## config.mk

```make
export PLATFORM = ihp-sg13g2
export DESIGN_NAME = cdb_writeback_arbiter
export DESIGN_NICKNAME = d
export VERILOG_FILES = /design/src/rtl/cdb_writeback_arbiter.sv
export SDC_FILE = /design/constraint.sdc
export NUM_CORES = 1
export LEC_CHECK = 0
export ABC_CLOCK_PERIOD_IN_PS = 1300
export BUFFER_PORTS_ARGS = -buffer_cell sg13g2_buf_1
export CAP_MARGIN = 20
export CORE_MARGIN = 20
export CORE_UTILIZATION = 50
export CTS_BUF_LIST = sg13g2_buf_4 sg13g2_buf_8
export DETAILED_ROUTE_END_ITERATION = 6
export PLACE_DENSITY_LB_ADDON = 0.25
export RECOVER_POWER = 25
export SLEW_MARGIN = 40
export SYNTH_ARGS = -nofsm -noshare
export SYNTH_HDL_FRONTEND = slang
export SYNTH_SLANG_ARGS = --single-unit
```

## constraint.sdc

```tcl
create_clock -name clock1 -period 1.3 [get_ports clock1]
set_input_delay 0 -clock clock1 [delete_from_list [all_inputs] [get_ports clock1]]
set_output_delay 0 -clock clock1 [all_outputs]
set_load 0.005 [all_outputs]
```

## src/rtl/cdb_writeback_arbiter.sv

```systemverilog
// Common data bus writeback arbiter: buffers adder and mult/div results in per-unit FIFOs and
// broadcasts one result per cycle, round-robin between the two units when both have work.
module cdb_writeback_arbiter #(
    parameter int  DATA_W     = 16,
    parameter int  TAG_W      = 4,
    parameter int  FIFO_DEPTH = 2,
    localparam int PW         = $clog2(FIFO_DEPTH),
    localparam int CW         = PW + 1
) (
    input  logic              clock1,
    input  logic              rst_n,
    input  logic              flush,
    input  logic              add_valid,
    output logic              add_ready,
    input  logic [TAG_W-1:0]  add_tag,
    input  logic [DATA_W-1:0] add_data,
    input  logic              mul_valid,
    output logic              mul_ready,
    input  logic [TAG_W-1:0]  mul_tag,
    input  logic [DATA_W-1:0] mul_data,
    output logic              cdb_valid,
    output logic [TAG_W-1:0]  cdb_tag,
    output logic [DATA_W-1:0] cdb_data,
    output logic              cdb_src,
    output logic [CW-1:0]     add_cnt,
    output logic [CW-1:0]     mul_cnt
);

    // Unit index 0 = adder, 1 = mult/div; matches the encoding of cdb_src.
    logic [1:0]                          in_valid;
    logic [1:0][TAG_W-1:0]               in_tag;
    logic [1:0][DATA_W-1:0]              in_data;
    logic [1:0][CW-1:0]                  cnt;
    logic [1:0][TAG_W+DATA_W-1:0]        head;
    logic [1:0]                          unit_ready;
    logic [1:0]                          nonempty;
    logic [1:0]                          push;
    logic [1:0]                          pop;
    logic                                sel;
    logic                                any_req;

    logic              cdb_valid_q, cdb_valid_d;
    logic [TAG_W-1:0]  cdb_tag_q,   cdb_tag_d;
    logic [DATA_W-1:0] cdb_data_q,  cdb_data_d;
    logic              cdb_src_q,   cdb_src_d;
    logic              last_grant_q, last_grant_d;

    assign in_valid = {mul_valid, add_valid};
    assign in_tag   = {mul_tag, add_tag};
    assign in_data  = {mul_data, add_data};

    genvar gi;
    generate
        for (gi = 0; gi < 2; gi++) begin : g_fifo
            logic [TAG_W+DATA_W-1:0] mem [FIFO_DEPTH];
            logic [PW-1:0]           wr_ptr_q, wr_ptr_d;
            logic [PW-1:0]           rd_ptr_q, rd_ptr_d;
            logic [CW-1:0]           cnt_q,    cnt_d;

            always_comb begin
                wr_ptr_d = wr_ptr_q;
                rd_ptr_d = rd_ptr_q;
                cnt_d    = cnt_q;
                if (flush) begin
                    wr_ptr_d = '0;
                    rd_ptr_d = '0;
                    cnt_d    = '0;
                end else begin
                    if (push[gi]) wr_ptr_d = wr_ptr_q + PW'(1);
                    if (pop[gi])  rd_ptr_d = rd_ptr_q + PW'(1);
                    case ({push[gi], pop[gi]})
                        2'b10:   cnt_d = cnt_q + CW'(1);
                        2'b01:   cnt_d = cnt_q - CW'(1);
                        default: cnt_d = cnt_q;
                    endcase
                end
            end

            always_ff @(posedge clock1 or negedge rst_n) begin
                if (!rst_n) begin
                    wr_ptr_q <= '0;
                    rd_ptr_q <= '0;
                    cnt_q    <= '0;
                end else begin
                    wr_ptr_q <= wr_ptr_d;
                    rd_ptr_q <= rd_ptr_d;
                    cnt_q    <= cnt_d;
                end
            end

            // Payload storage needs no reset: occupancy alone decides what is valid.
            always_ff @(posedge clock1) begin
                if (push[gi]) mem[wr_ptr_q] <= {in_tag[gi], in_data[gi]};
            end

            assign cnt[gi]        = cnt_q;
            assign head[gi]       = mem[rd_ptr_q];
            assign unit_ready[gi] = (cnt_q != CW'(FIFO_DEPTH));
            assign nonempty[gi]   = (cnt_q != '0);
        end
    endgenerate

    always_comb begin
        any_req      = |nonempty;
        sel          = (nonempty == 2'b11) ? ~last_grant_q : nonempty[1];
        push         = in_valid & unit_ready & {2{~flush}};
        pop          = 2'b00;
        cdb_valid_d  = 1'b0;
        cdb_tag_d    = cdb_tag_q;
        cdb_data_d   = cdb_data_q;
        cdb_src_d    = cdb_src_q;
        last_grant_d = last_grant_q;
        if (any_req && !flush) begin
            pop[sel]                 = 1'b1;
            cdb_valid_d              = 1'b1;
            {cdb_tag_d, cdb_data_d}  = head[sel];
            cdb_src_d                = sel;
            last_grant_d             = sel;
        end
    end

    // last_grant resets to the mult/div side so the adder wins the first tie.
    always_ff @(posedge clock1 or negedge rst_n) begin
        if (!rst_n) begin
            cdb_valid_q  <= 1'b0;
            cdb_tag_q    <= '0;
            cdb_data_q   <= '0;
            cdb_src_q    <= 1'b0;
            last_grant_q <= 1'b1;
        end else begin
            cdb_valid_q  <= cdb_valid_d;
            cdb_tag_q    <= cdb_tag_d;
            cdb_data_q   <= cdb_data_d;
            cdb_src_q    <= cdb_src_d;
            last_grant_q <= last_grant_d;
        end
    end

    assign add_ready = unit_ready[0];
    assign mul_ready = unit_ready[1];
    assign add_cnt   = cnt[0];
    assign mul_cnt   = cnt[1];
    assign cdb_valid = cdb_valid_q;
    assign cdb_tag   = cdb_tag_q;
    assign cdb_data  = cdb_data_q;
    assign cdb_src   = cdb_src_q;

endmodule

```

# Word level (Yosys, flattened, before mapping)
# Memories as Yosys holds them, arrays and structs flattened.
# Index checks and enable logic that the tools add are counted.
[totals]
register_bits = 31
ramBits = 80
out_inout_bits = 28
wordCells = 69
mem_count = 2
[op_classes]
n_addsub = 8
order_cmp = 2
eq_ne = 7
mux = 23
bitwise_logic = 4
reduce_logical = 12
[mem_list]
columns = ["memory", "depth", "word_bits", "rd", "rd_ports_with_merged_regs", "wr", "line_no", "text"]
rows = [
  ["g_fifo[0].mem", 2, 20, 1, 0, 1, "55", "logic [TAG_W+DATA_W-1:0] mem [FIFO_DEPTH];"],
  ["g_fifo[1].mem", 2, 20, 1, 0, 1, "55", ""],
]
[ops]
columns = ["cell", "n"]
rows = [
  ["$mux 20", 2],
  ["$mux 1", 15],
  ["$reduce_bool 2->1", 6],
  ["$pmux 2 s2", 2],
  ["$eq 2x2->1 const B", 3],
  ["$mux 2", 3],
  ["$reduce_bool 3->1", 2],
  ["$add 1x1->1 const B", 4],
  ["$add 2x1->2 const B", 2],
  ["$and 2x2->2", 2],
  ["$eq 2x1->1 const B", 2],
  ["$ne 2x2->1 const B", 2],
  ["$sub 2x1->2 const B", 2],
  ["$logic_and 1x1->1", 2],
  ["$lt 1x2->1 const B", 1],
  ["$not 1->1", 2],
  ["$reduce_or 2->1", 1],
  ["$demux 1 s1", 1],
  ["$ge 1x1->1 const B", 1],
  ["$logic_not 1->1", 1],
]

# Depth between registers and ports, before layout
# Gate-level depths: netlist (run 1).
[depth]
word_depth = 11
ltp_mapped = 8
depth_no_buf = 4

# Worst setup path before layout (run 1)
# No wires, ideal clock.
[synth_path]
path_type = "flip-flop to flip-flop"
from = "reg g_fifo[0].cnt_q[1] (netlist: add_cnt[1])"
to = "reg cdb_data_q[10] (netlist: cdb_data[10])"
setup_ns = 0.128
arrival_ns = 0.859
required_time_ns = 1.172
path_slack_ns = 0.313
stages_incl_launch_ff = 9
path_buffers = 4
synth_period_minus_slack_ns = 0.987
cell_sequence = "dfrbpq_1 > buf_8 > or2_1 > buf_4 > a221oi_1 > buf_4 > buf_8 > a22oi_1 > o21ai_1"
[synth_between]
elab_chain_len = 5
word_cells_on_any_way = 7
classes_between = "eq/ne (1); mux (3); reduce/logical (3)"
[synth_lines]
columns = ["element", "line_no", "text"]
rows = [
  ["start, declared", "58", "logic [CW-1:0] cnt_q, cnt_d;"],
  ["start signal, assigned", "87", "cnt_q <= cnt_d;"],
  ["$reduce_bool 2->1 *", "99", "assign nonempty[gi] = (cnt_q != '0);"],
  ["$eq 2x2->1", "105", "sel = (nonempty == 2'b11) ? ~last_grant_q : nonempty[1];"],
  ["$mux 1", "105", ""],
  ["$mux 20 (not written as such) (2 in a row)", "116", "{cdb_tag_d, cdb_data_d} = head[sel];"],
  ["end signal, assigned", "133", "cdb_data_q <= cdb_data_d;"],
  ["end, declared", "44", "logic [DATA_W-1:0] cdb_data_q, cdb_data_d;"],
]
# Every way passes the cells marked *; elsewhere a longest branch is shown, timed or not. The select of a mux whose other input is x is not followed.
# A chain may end at the register's enable or synchronous reset.

# Final worst setup path (run 1)
[layout_path]
from = "reg g_fifo[0].cnt_q[0] (netlist: add_cnt[0])"
to = "mem g_fifo[0].mem[0][5] (netlist name)"
[layout_between]
elab_chain_len = 5
[layout_lines]
columns = ["element", "line_no", "text"]
rows = [
  ["$ne 2x2->1", "98", "assign unit_ready[gi] = (cnt_q != CW'(FIFO_DEPTH));"],
  ["$and 2x2->2 (2 in a row)", "106", "push = in_valid & unit_ready & {2{~flush}};"],
  ["$mux 1", "93", "if (push[gi]) mem[wr_ptr_q] <= {in_tag[gi], in_data[gi]};"],
  ["$mux 1 (not written as such)", "93", ""],
  ["end, declared", "55", ""],
]
# Every way passes these cells.

==> results of run 1 <==
[stage by stage]
stage	power [mW]	hold slack (ns)	area [µm²]
final	9.395	0.03146	11310
after global routing	9.764	0.01585	11310
after floorplan	7.158	0.09701	9671
after CTS	9.460	0.03789	11260
after global placement	7.603	0.2017	10160
after detailed placement	7.661	0.2033	10160
[layout make-up]
cell class	instances	area, µm²	share of cell area, %
sequential	111	5438	48.10
multi-input combinational	210	3132	27.70
timing repair buffer	152	1609	14.24
tie	80	580.6	5.136
clock buffer	17	391.9	3.467
inverter	27	148.8	1.316
clock inverter	1	5.443	0.04815
[how the worst max path moves through the flow]
stage,startpoint,endpoint,cells after the start
floorplan,add_cnt[1],cdb_data[10],8
global placement,mul_cnt[1],g_fifo[1].mem[0][3],5
detailed placement,mul_cnt[1],g_fifo[1].mem[0][11],5
CTS,mul_cnt[1],g_fifo[1].mem[0][11],5
global route,mul_cnt[0],cdb_tag[0],6
finish,add_cnt[0],g_fifo[0].mem[0][5],5
[per-layer routing]
metal,track usage (%),part of all wire (%),vias to the layer above
Metal1,-,-,1770
Metal4,0,0.98,0
Metal3,11.12,43,39
Metal2,18.27,56,1477
Metal5,0,0,-
[synthesized netlist by cell type (all sizes together)]
cell	number	share of area (%)
xor2	3	0.48
nor4	1	0.12
nand2b	7	0.82
a22oi	21	2.5
nor2b	1	0.10
nand2	4	0.32
dfrbpq	111	60
a21o	3	0.42
a21oi	7	0.70
mux2	121	25
nand4	2	0.24
xnor2	1	0.16
o21ai	22	2.2
tiehi	1	0.080
and3	1	0.14
nor3	4	0.56
inv	27	1.6
buf	23	4.1
nor2	9	0.72
or2	1	0.10
a221oi	2	0.32
[worst register-to-register path, delay by kind of cell (launching register included)]
kind | cells | stage delay (ns)
buf+inv | 1 | 0.16
flops | 1 | 0.24
mux | 1 | 0.17
simple gates | 3 | 0.47
[cells by family (layout without fill, tap and decap cells)]
group	count (synthesis)	after routing	synth area share (%)
mux	121	121	24.53
flops	111	111	59.78
compound gates	55	55	6.135
buf+inv	50	197	5.724
xor+xnor	4	4	0.6383
simple gates	30	30	3.112
other cells	1	80	0.07978
[power by group through the flow]
| stage | registers (mW) | logic [mW] | clock network (mW) |
|---|---|---|---|
| 2_1_floorplan | 6.10 | 1.06 | 0 |
| 3_3_place_gp | 6.18 | 1.42 | 0 |
| 3_5_place_dp | 6.21 | 1.45 | 0 |
| 4_1_cts | 6.16 | 1.54 | 1.75 |
| 5_1_grt | 6.23 | 1.68 | 1.86 |
| 6_report | 6.15 | 1.53 | 1.71 |
[sequential cells by signal, summed over array words and instances (netlist names)]
name	count
add_cnt	2
g_fifo.mem	80
cdb_valid	1
last_grant_q	1
cdb_tag	4
g_fifo.wr_ptr_q	2
cdb_src	1
cdb_data	16
mul_cnt	2
g_fifo.rd_ptr_q	2
[timing repair]
| action | in CTS | in global routing |
|---|---|---|
| endpoints found under the hold margin | 86 | 0 |
| hold buffers | 43 | 0 |
| setup buffers | 0 | 3 |
| endpoints found under the setup margin | 0 | 30 |
| gates resized for setup | 0 | 3 |
==> summary.txt, run 1 <==
Outcome
  – Status: finished with violations
  – Failing checks: max-fanout violations

Global routing
  – GRT Residual Overflow: 0
  – GRT Overall Usage: under 10%
  – Antenna violations before repair: 0
  – First-pass GRT wire length: 24700 µm
  – Largest net degree at the start of global routing: 17
  – Vias in the first global route: about 3700

Place
  – RePlAce Congestion: 0.5101
  – PortBufs: 72
  – Dpl cells: approximately 530
  – DP Wirelength: 12330 µm
  – Placement Setup Slack: 0.08064 ns

Finish
  – Nets: 644
  – FILL cells: ~800
  – Ratio of cells with drive above 1 in the final layout: 9.866%
  – Commonest non-fill, non-tap cell in the layout: dfrbpq_1
  – # diodes: 0
  – Layout Utilization: 65.45%
  – Final std cells w/o fill: 598
  – Layout overhead on the synthesized area: 24.27%
  – Most frequent cells in the layout: 111 x dfrbpq_1, 101 x mux2_1, 93 x buf_1

STA
  – Worst Max-Slew Pin Slew: 0.2708 ns
  – Period utilisation layout: 89.26%
  – Max-fanout violation count: 1
  – Max-slew violations: 0
  – Setup Skew: 0.009938 ns
  – RSZ-0062 raised after global routing: no
  – Final critical-path required period: roughly 1.2 ns
  – Post-route setup TNS: 0 ns
  – FMAX: 861.8 MHz
  – # setup viols final: 0
  – Final hold vios: 0
  – Final WS setup: roughly 0.14 ns
  – Rel. slew slack: approximately nine tenths

Pwr
  – Switch share: 18.12%
  – PD cells: about 830 nW/µm²
  – Leakage: 457.6 nW
  – Clock network power share: 18.2%
  – Combinational fraction of design power: 16.3%
  – Internal power: slightly below 8 mW
  – Flop pwr share: between 60% and 70%
  – Worst VDD drop: 9362 µV
  – Net switching power: 1.703 mW

Critical path
  – Required time of the critical path: 1.52 ns
  – Crit path kind: reg -> reg
  – Reg2reg path depth: 5
  – Worst reg2reg path startpoint: add_cnt[0]
  – CP delay by family, top: simple AND/OR/NAND/NOR gates
  – R2r setup slk: between 0.1 and 0.15 ns
  – RR Endpoint: g_fifo[0].mem[0][5]
  – WP data arrival: 1.38 ns
  – Slowest-stage cell, CP: dfrbpq_1
  – CP Cell Sequence: nand2b_2 > nand2_1 > nor3_2 > buf_8 > mux2_1
  – Crit path max fanout: 8
  – Crit start category: register
  – WP buf/inv: 1
  – Worst setup EP type: register
  – CP peak stage delay: 0.24 ns

Job
  – Max_cap viols: 0

Die
  – N_taps: 0
  – Row count: 34
  – Starting Density: 52.67%
  – Die H: 174.9 µm
  – # IOs: 73
  – Die area: 30590 µm²
  – Core footprint: 17270 µm²
  – Chip width: 174.9 µm

Clocking
  – Num CTS Buffers: 17
  – H-tree levels: 4
  – Root Buffer: buf_4
  – Num Clock Sinks: 111
  – Clock slew at reported path FFs: about 0.040 ns
  – Clk buf depth: 2
  – TritonCTS clock tree: built
  – Clk Latency, worst-skew pair: around 0.34 ns

Drt
  – Vias: 3286
  – Routed Metal3 length: around 6800 µm
  – DRT antenna net count: 0
  – DRT Wirelength: 15800 µm
  – Post-route DRC violation count: 0
  – Drt wl/cell: ~26 µm
  – First-pass detailed-route iteration total: 4
  – Drt via density: 5.495
  – Metal4 routed WL: 155 µm
  – Metal2 Wirelength: 8887 µm
  – DR iter-0 viols: 133

Logic synthesis
  – Synthesized flop and latch total: about 110
  – Seq/Total Area, Yosys: 59.78%
  – Synth Warn #: 1
  – Synth Cell Area: 9097 µm²
  – Distinct cells, synth: 29
  – Syn Inst Count: 372
  – Mean Syn Cell Area: 24.46 µm²

Hold path
  – HP Class: in -> async
No activity file was read; power rests on OpenSTA's default activity.
==> run 2: changes to the inputs <==
Settings changed: CELL_PAD_IN_SITES_DETAIL_PLACEMENT from default to 0, CELL_PAD_IN_SITES_GLOBAL_PLACEMENT from default to 1, CORE_UTILIZATION 50 to 49, SLEW_MARGIN 40 to 20.
==> summary.txt, run 2 (synthesis results as in run 1) <==
STA
  – Hold_ws: 0.02878 ns (-0.002681 ns)
  – Worst Max-Slew Pin Slew: 0.2554 ns (-0.01543 ns)
  – Period utilisation layout: 92.39% (+3.1 points)
  – FMAX: 832.6 MHz (-3.4%)
  – Final critical-path required period: 1.201 ns (+0.04074 ns)
  – Setup Skew: 0.004570 ns (-0.005368 ns)
  – Final WS setup: 0.09891 ns (-0.04074 ns)
  – # setup viols final: 0 (unchanged)
  – Rel. slew slack: 89.81% (+0.62 points)
  – RSZ-0062 raised after global routing: no
  – Post-route setup TNS: 0 ns (unchanged)
  – Max-slew violations: 0 (unchanged)
  – Max-fanout violation count: 1 (unchanged)
  – Final hold vios: 0 (unchanged)

Finish
  – Max reg flops: 80 (unchanged)
  – Nets: 640 (-0.62%)
  – Finished Cell Area: 11230 µm² (-0.64%)
  – Layout overhead on the synthesized area: 23.47%
  – Most frequent cells in the layout: 111 x dfrbpq_1, 101 x mux2_1, 90 x buf_1
  – # diodes: 0 (unchanged)
  – FILL cells: 886 (+12%)
  – Ratio of cells with drive above 1 in the final layout: 9.596% (-0.27 points)
  – Commonest non-fill, non-tap cell in the layout: dfrbpq_1
  – Top reg by flops: g_fifo.mem

Critical path
  – Required time of the critical path: 1.52 ns (about the same)
  – Crit path max fanout: 7 (-1)
  – WP data arrival: 1.42 ns (+0.04 ns)
  – Crit path kind: reg -> reg
  – Worst reg2reg path startpoint: add_cnt[0]
  – Worst setup EP type: register
  – Worst Setup SP: add_cnt[0]
  – Crit start category: register

Die
  – N_taps: 0 (unchanged)
  – Starting Density: 50.62% (-2.0 points)
  – Core footprint: 17970 µm² (+4.0%)
  – Chip width: 176.3 µm (+0.78%)
  – # IOs: 73 (unchanged)
  – Die area: 31070 µm² (+1.6%)
  – Row count: 35 (+2.9%)
  – Die H: 176.3 µm (+0.78%)

Pwr
  – Flop pwr share: 65.8% (+0.3 points)
  – Clock network power share: 18.3% (about the same)
  – PD cells: 834.4 nW/µm² (+0.41%)
  – Combinational fraction of design power: 15.8% (-0.5 points)
  – Leakage: 496.4 nW (+8.5%)
  – Internal power: 7.682 mW (-0.13%)
  – Worst VDD drop: 3571 µV (-62%)
  – Switch share: 18.04% (-0.080 points)
  – Net switching power: 1.691 mW (-0.67%)

Drt
  – Drt via density: 5.443 (-0.95%)
  – Post-route DRC violation count: 0 (unchanged)
  – DR iter-0 viols: 98 (-26%)
  – First-pass detailed-route iteration total: 4 (unchanged)
  – DRT Wirelength: 15520 µm (-1.8%)
  – Drt wl/cell: 26.13 µm (-1.1%)
  – Vias: 3233 (-1.6%)
  – DRT antenna net count: 0 (unchanged)

Place
  – RePlAce Congestion: 0.5134 (+0.65%)
  – DP Wirelength: 12000 µm (-2.7%)
  – Placed cell area: 10130 µm² (-0.32%)
  – PortBufs: 72 (unchanged)
  – Placement Setup Slack: 0.1115 ns (+0.03090 ns)

Clocking
  – Num CTS Buffers: 17 (unchanged)
  – Root Buffer: buf_4
  – Clk Latency, worst-skew pair: 0.34 ns (about the same)
  – Clock slew at reported path FFs: 0.04 ns (about the same)
  – TritonCTS clock tree: built
  – Clk buf depth: 2 (unchanged)
  – H-tree levels: 4 (unchanged)
  – Num Clock Sinks: 111 (unchanged)

Global routing
  – GRT Residual Overflow: 0 (unchanged)
  – Antenna violations before repair: 0 (unchanged)
  – Vias in the first global route: 3700 (+0.90%)
  – GRT Overall Usage: 7.003% (-0.14 points)
  – First-pass GRT wire length: 24630 µm (-0.29%)
  – Largest net degree at the start of global routing: 17 (unchanged)

Outcome
  – Status: finished with violations
  – Failing checks: max-fanout violations

Job
  – Max_cap viols: 0 (unchanged)

Hold path
  – HP Class: in -> async
[run 2: cell count changes in the layout (fill, tap and decap cells not counted), sizes merged]
cell  previous run  this run
buf            126       122
[run 2: what timing repair did]
action | CTS | global route
setup buffers | 0 | 0
resized for setup | 0 | 1
hold buffers | 43 | 0
hold endpoints to repair | 86 | 0
setup endpoints to repair | 0 | 1
[run 2: metrics by stage]
stage               instances  util (%)  power (mW)
global route              594     62.50       9.743
global placement          533     56.38       7.593
detailed placement        533     56.38       7.651
finish                    594     62.50       9.373
CTS                       594     62.49       9.457
floorplan                 451         -       7.158
[run 2: critical path, stage by stage, from the launching register on]
cell	delay, ns
dfrbpq_1	0.24
nand2b_2	0.13
nand2_1	0.09
nor3_2	0.23
buf_4	0.21
mux2_1	0.18
[run 2: path summary, 6_finish.rpt]
kind	end	slack [ns]	cells after the start
max in group asynchronous	g_fifo[0].wr_ptr_q	0.96	2
setup reg to reg	g_fifo[0].mem[0][11]	0.1	5
hold reg to reg	cdb_data[1]	0.30	2
setup / recovery	g_fifo[0].mem[0][11]	0.1	5
hold / removal	g_fifo[1].rd_ptr_q	0.03	1
min in group clock1	g_fifo[1].mem[0][15]	0.23	3
[run 2: final cells by class]
cell class | count | area (µm²) | share of cell area [%]
Clock inverter | 1 | 5.443 | 0.04846
Sequential cell | 111 | 5438 | 48.41
Multi-Input combinational cell | 210 | 3132 | 27.88
Tie cell | 80 | 580.6 | 5.169
Inverter | 27 | 148.8 | 1.324
Timing Repair Buffer | 148 | 1537 | 13.68
Clock buffer | 17 | 391.9 | 3.489
[run 2: power groups by stage]
| stage | sequential (mW) | clock (mW) | combinational (mW) |
|---|---|---|---|
| 6_report | 6.17 | 1.72 | 1.48 |
| 5_1_grt | 6.25 | 1.85 | 1.64 |
| 4_1_cts | 6.19 | 1.76 | 1.51 |
| 3_5_place_dp | 6.23 | 0 | 1.42 |
| 3_3_place_gp | 6.20 | 0 | 1.39 |
| 2_1_floorplan | 6.10 | 0 | 1.06 |
[run 2: routing by layer]
layer | GRT usage, % | up-vias | routed length [µm]
Metal1 | - | 1764 | -
Metal2 | 17.90 | 1448 | 8548
Metal3 | 10.94 | 21 | 6811
Metal4 | 0 | 0 | 159
Metal5 | 0 | - | 0
==> run 3: changes to the inputs <==
Settings changed: CORE_MARGIN 20 to 35.
==> summary.txt, run 3 (synthesis results as in run 1) <==
Outcome
  – Status: finished with violations
  – Failing checks: max-fanout violations

Finish
  – Max reg flops: 80 (unchanged)
  – Sequential cell area: 5438 µm² (unchanged)
  – Nets: 641 (+0.16%)
  – Most frequent cells in the layout: 111 x dfrbpq_1, 101 x mux2_1, 88 x buf_1
  – Top reg by flops: g_fifo.mem
  – # diodes: 0 (unchanged)
  – Finished Cell Area: 11220 µm² (-0.15%)
  – Commonest non-fill, non-tap cell in the layout: dfrbpq_1
  – Footprint of the multi-input gates: 3132 µm² (unchanged)
  – Ratio of cells with drive above 1 in the final layout: 10.25% (+0.66 points)
  – Layout overhead on the synthesized area: 23.29%
  – FILL cells: 857 (-3.3%)
  – Final std cells w/o fill: 595 (+0.17%)

Global routing
  – GRT Metal2 Usage: 13.06% (-4.8 points)
  – Largest net degree at the start of global routing: 17 (unchanged)
  – Top Usage Layer GRT: Metal2
  – First-pass GRT wire length: 24930 µm (+1.2%)
  – Metal4 Use GR: 0% (unchanged)
  – Antenna violations before repair: 0 (unchanged)
  – GR Util Metal3: 8.269% (-2.7 points)
  – GRT Overall Usage: 5.208% (-1.8 points)
  – GRT Residual Overflow: 0 (unchanged)
  – Vias in the first global route: 3584 (-3.1%)

STA
  – Worst Max-Slew Pin Slew: 0.2309 ns (-0.02456 ns)
  – Max-fanout violation count: 1 (unchanged)
  – # setup viols final: 0 (unchanged)
  – Setup Skew: 0.003138 ns (-0.001432 ns)
  – Rel. slew slack: 90.79% (+0.98 points)
  – Period utilisation layout: 92.50% (+0.11 points)
  – Post-route setup TNS: 0 ns (unchanged)
  – FMAX: 831.6 MHz (-0.12%)
  – RSZ-0062 raised after global routing: no
  – Final critical-path required period: 1.202 ns (+0.001401 ns)
  – Max-slew violations: 0 (unchanged)
  – Final hold vios: 0 (unchanged)

Die
  – N_taps: 0 (unchanged)
  – Die H: 206.3 µm (+17%)
  – Chip width: 206.3 µm (+17%)
  – Core footprint: 17970 µm² (unchanged)
  – Row count: 35 (unchanged)
  – Die area: 42540 µm² (+37%)
  – # IOs: 73 (unchanged)
  – Starting Density: 50.62% (unchanged)

Drt
  – DRT antenna net count: 0 (unchanged)
  – First-pass detailed-route iteration total: 4 (unchanged)
  – Vias: 3176 (-1.8%)
  – Drt via density: 5.338 (-1.9%)
  – DR iter-0 viols: 131 (+34%)
  – Post-route DRC violation count: 0 (unchanged)
  – DRT Wirelength: 16360 µm (+5.4%)
  – Drt wl/cell: 27.50 µm (+5.3%)

Pwr
  – Net switching power: 1.674 mW (-1.0%)
  – Internal power: 7.673 mW (-0.11%)
  – PD cells: 833.4 nW/µm² (-0.13%)
  – Total power: 9.347 mW (-0.28%)
  – Leakage: 502.4 nW (+1.2%)
  – Flop pwr share: 65.7% (about the same)
  – Combinational fraction of design power: 16.1% (+0.3 points)
  – Worst VDD drop: 17890 µV (+400%)
  – Clock network power share: 18.2% (about the same)
  – Switch share: 17.91% (-0.14 points)

Critical path
  – Worst setup EP type: register
  – Worst Setup SP: add_cnt[1]
  – Crit path kind: reg -> reg
  – Crit path max fanout: 8 (+1)
  – CP peak stage delay: 0.23 ns (about the same)
  – Slowest-stage cell, CP: dfrbpq_1
  – WP data arrival: 1.40 ns (-0.02 ns)
  – Worst reg2reg path startpoint: add_cnt[1]
  – CP delay by family, top: buffers and inverters
  – CP Cell Sequence: or2_1 > a221oi_1 > buf_2 > buf_1 > a22oi_1 > o21ai_1
  – Required time of the critical path: 1.49 ns (-0.03 ns)
  – WP buf/inv: 2 (+1)
  – Crit start category: register

Clocking
  – Num CTS Buffers: 17 (unchanged)
  – Root Buffer: buf_4
  – Clk Latency, worst-skew pair: 0.33 ns (about the same)
  – Num Clock Sinks: 111 (unchanged)
  – TritonCTS clock tree: built
  – Clock slew at reported path FFs: 0.04 ns (about the same)
  – H-tree levels: 4 (unchanged)
  – Clk buf depth: 2 (unchanged)

Place
  – Placed cell area: 10080 µm² (-0.47%)
  – DP Wirelength: 12800 µm (+6.6%)
  – Dpl cells: 530 (-0.56%)
  – PortBufs: 72 (unchanged)
  – RePlAce Congestion: 0.5093 (-0.80%)

Job
  – Max_cap viols: 0 (unchanged)

Hold path
  – HP Class: in -> async
-- run 3: per-stage QoR --
stage,hold slack (ns),setup slack [ns],utilization [%]
final,0.03058,0.09751,62.41
after global routing,0.04525,0.02006,62.41
after CTS,0.03931,0.07157,62.23
after detailed placement,0.2046,0.08501,56.11
after global placement,0.2012,0.1370,56.11
after floorplan,0.09701,0.3131,-
-- run 3: metal layers --
metal | share of wire, % | vias up | wire [µm]
Metal1 | - | 1765 | -
Metal2 | 56 | 1387 | 9154
Metal3 | 43 | 24 | 7107
Metal4 | 0.62 | 0 | 101
Metal5 | 0 | - | 0
-- run 3: worst paths after layout --
kind                       slack (ns)  depth (start not counted)             endpoint
hold reg to reg                  0.30                          2          cdb_data[0]
hold / removal                   0.03                          1   g_fifo[0].rd_ptr_q
max in group asynchronous        0.98                          2          cdb_data[8]
setup reg to reg                  0.1                          6         cdb_data[11]
min in group clock1              0.23                          3  g_fifo[1].mem[0][5]
setup / recovery                  0.1                          6         cdb_data[11]
-- run 3: power groups by stage --
stage               Clock (mW)  Combinational, mW  Sequential, mW
global route              1.85               1.67            6.22
floorplan                    0               1.06            6.10
detailed placement           0               1.44            6.20
finish                    1.70               1.50            6.15
global placement             0               1.41            6.17
CTS                       1.75               1.53            6.16
-- run 3: cell type report --
type	instances	share of cell area, %
Clock buffer	17	3.494
Clock inverter	1	0.04853
Inverter	27	1.326
Multi-Input combinational cell	210	27.92
Sequential cell	111	48.48
Tie cell	80	5.176
Timing Repair Buffer	149	13.56
-- run 3: repair_timing --
| action | CTS | global route |
|---|---|---|
| endpoints found under the setup margin | 0 | 20 |
| resized for setup | 0 | 3 |
| setup buffers | 0 | 4 |
| hold buffers | 43 | 0 |
| endpoints found under the hold margin | 87 | 0 |
-- run 3: worst register-to-register path: stages, from the launching register on --
cell and delay [ns]:
dfrbpq_1 0.23, or2_1 0.19, a221oi_1 0.14, buf_2 0.17, buf_1 0.19, a22oi_1 0.09, o21ai_1 0.06
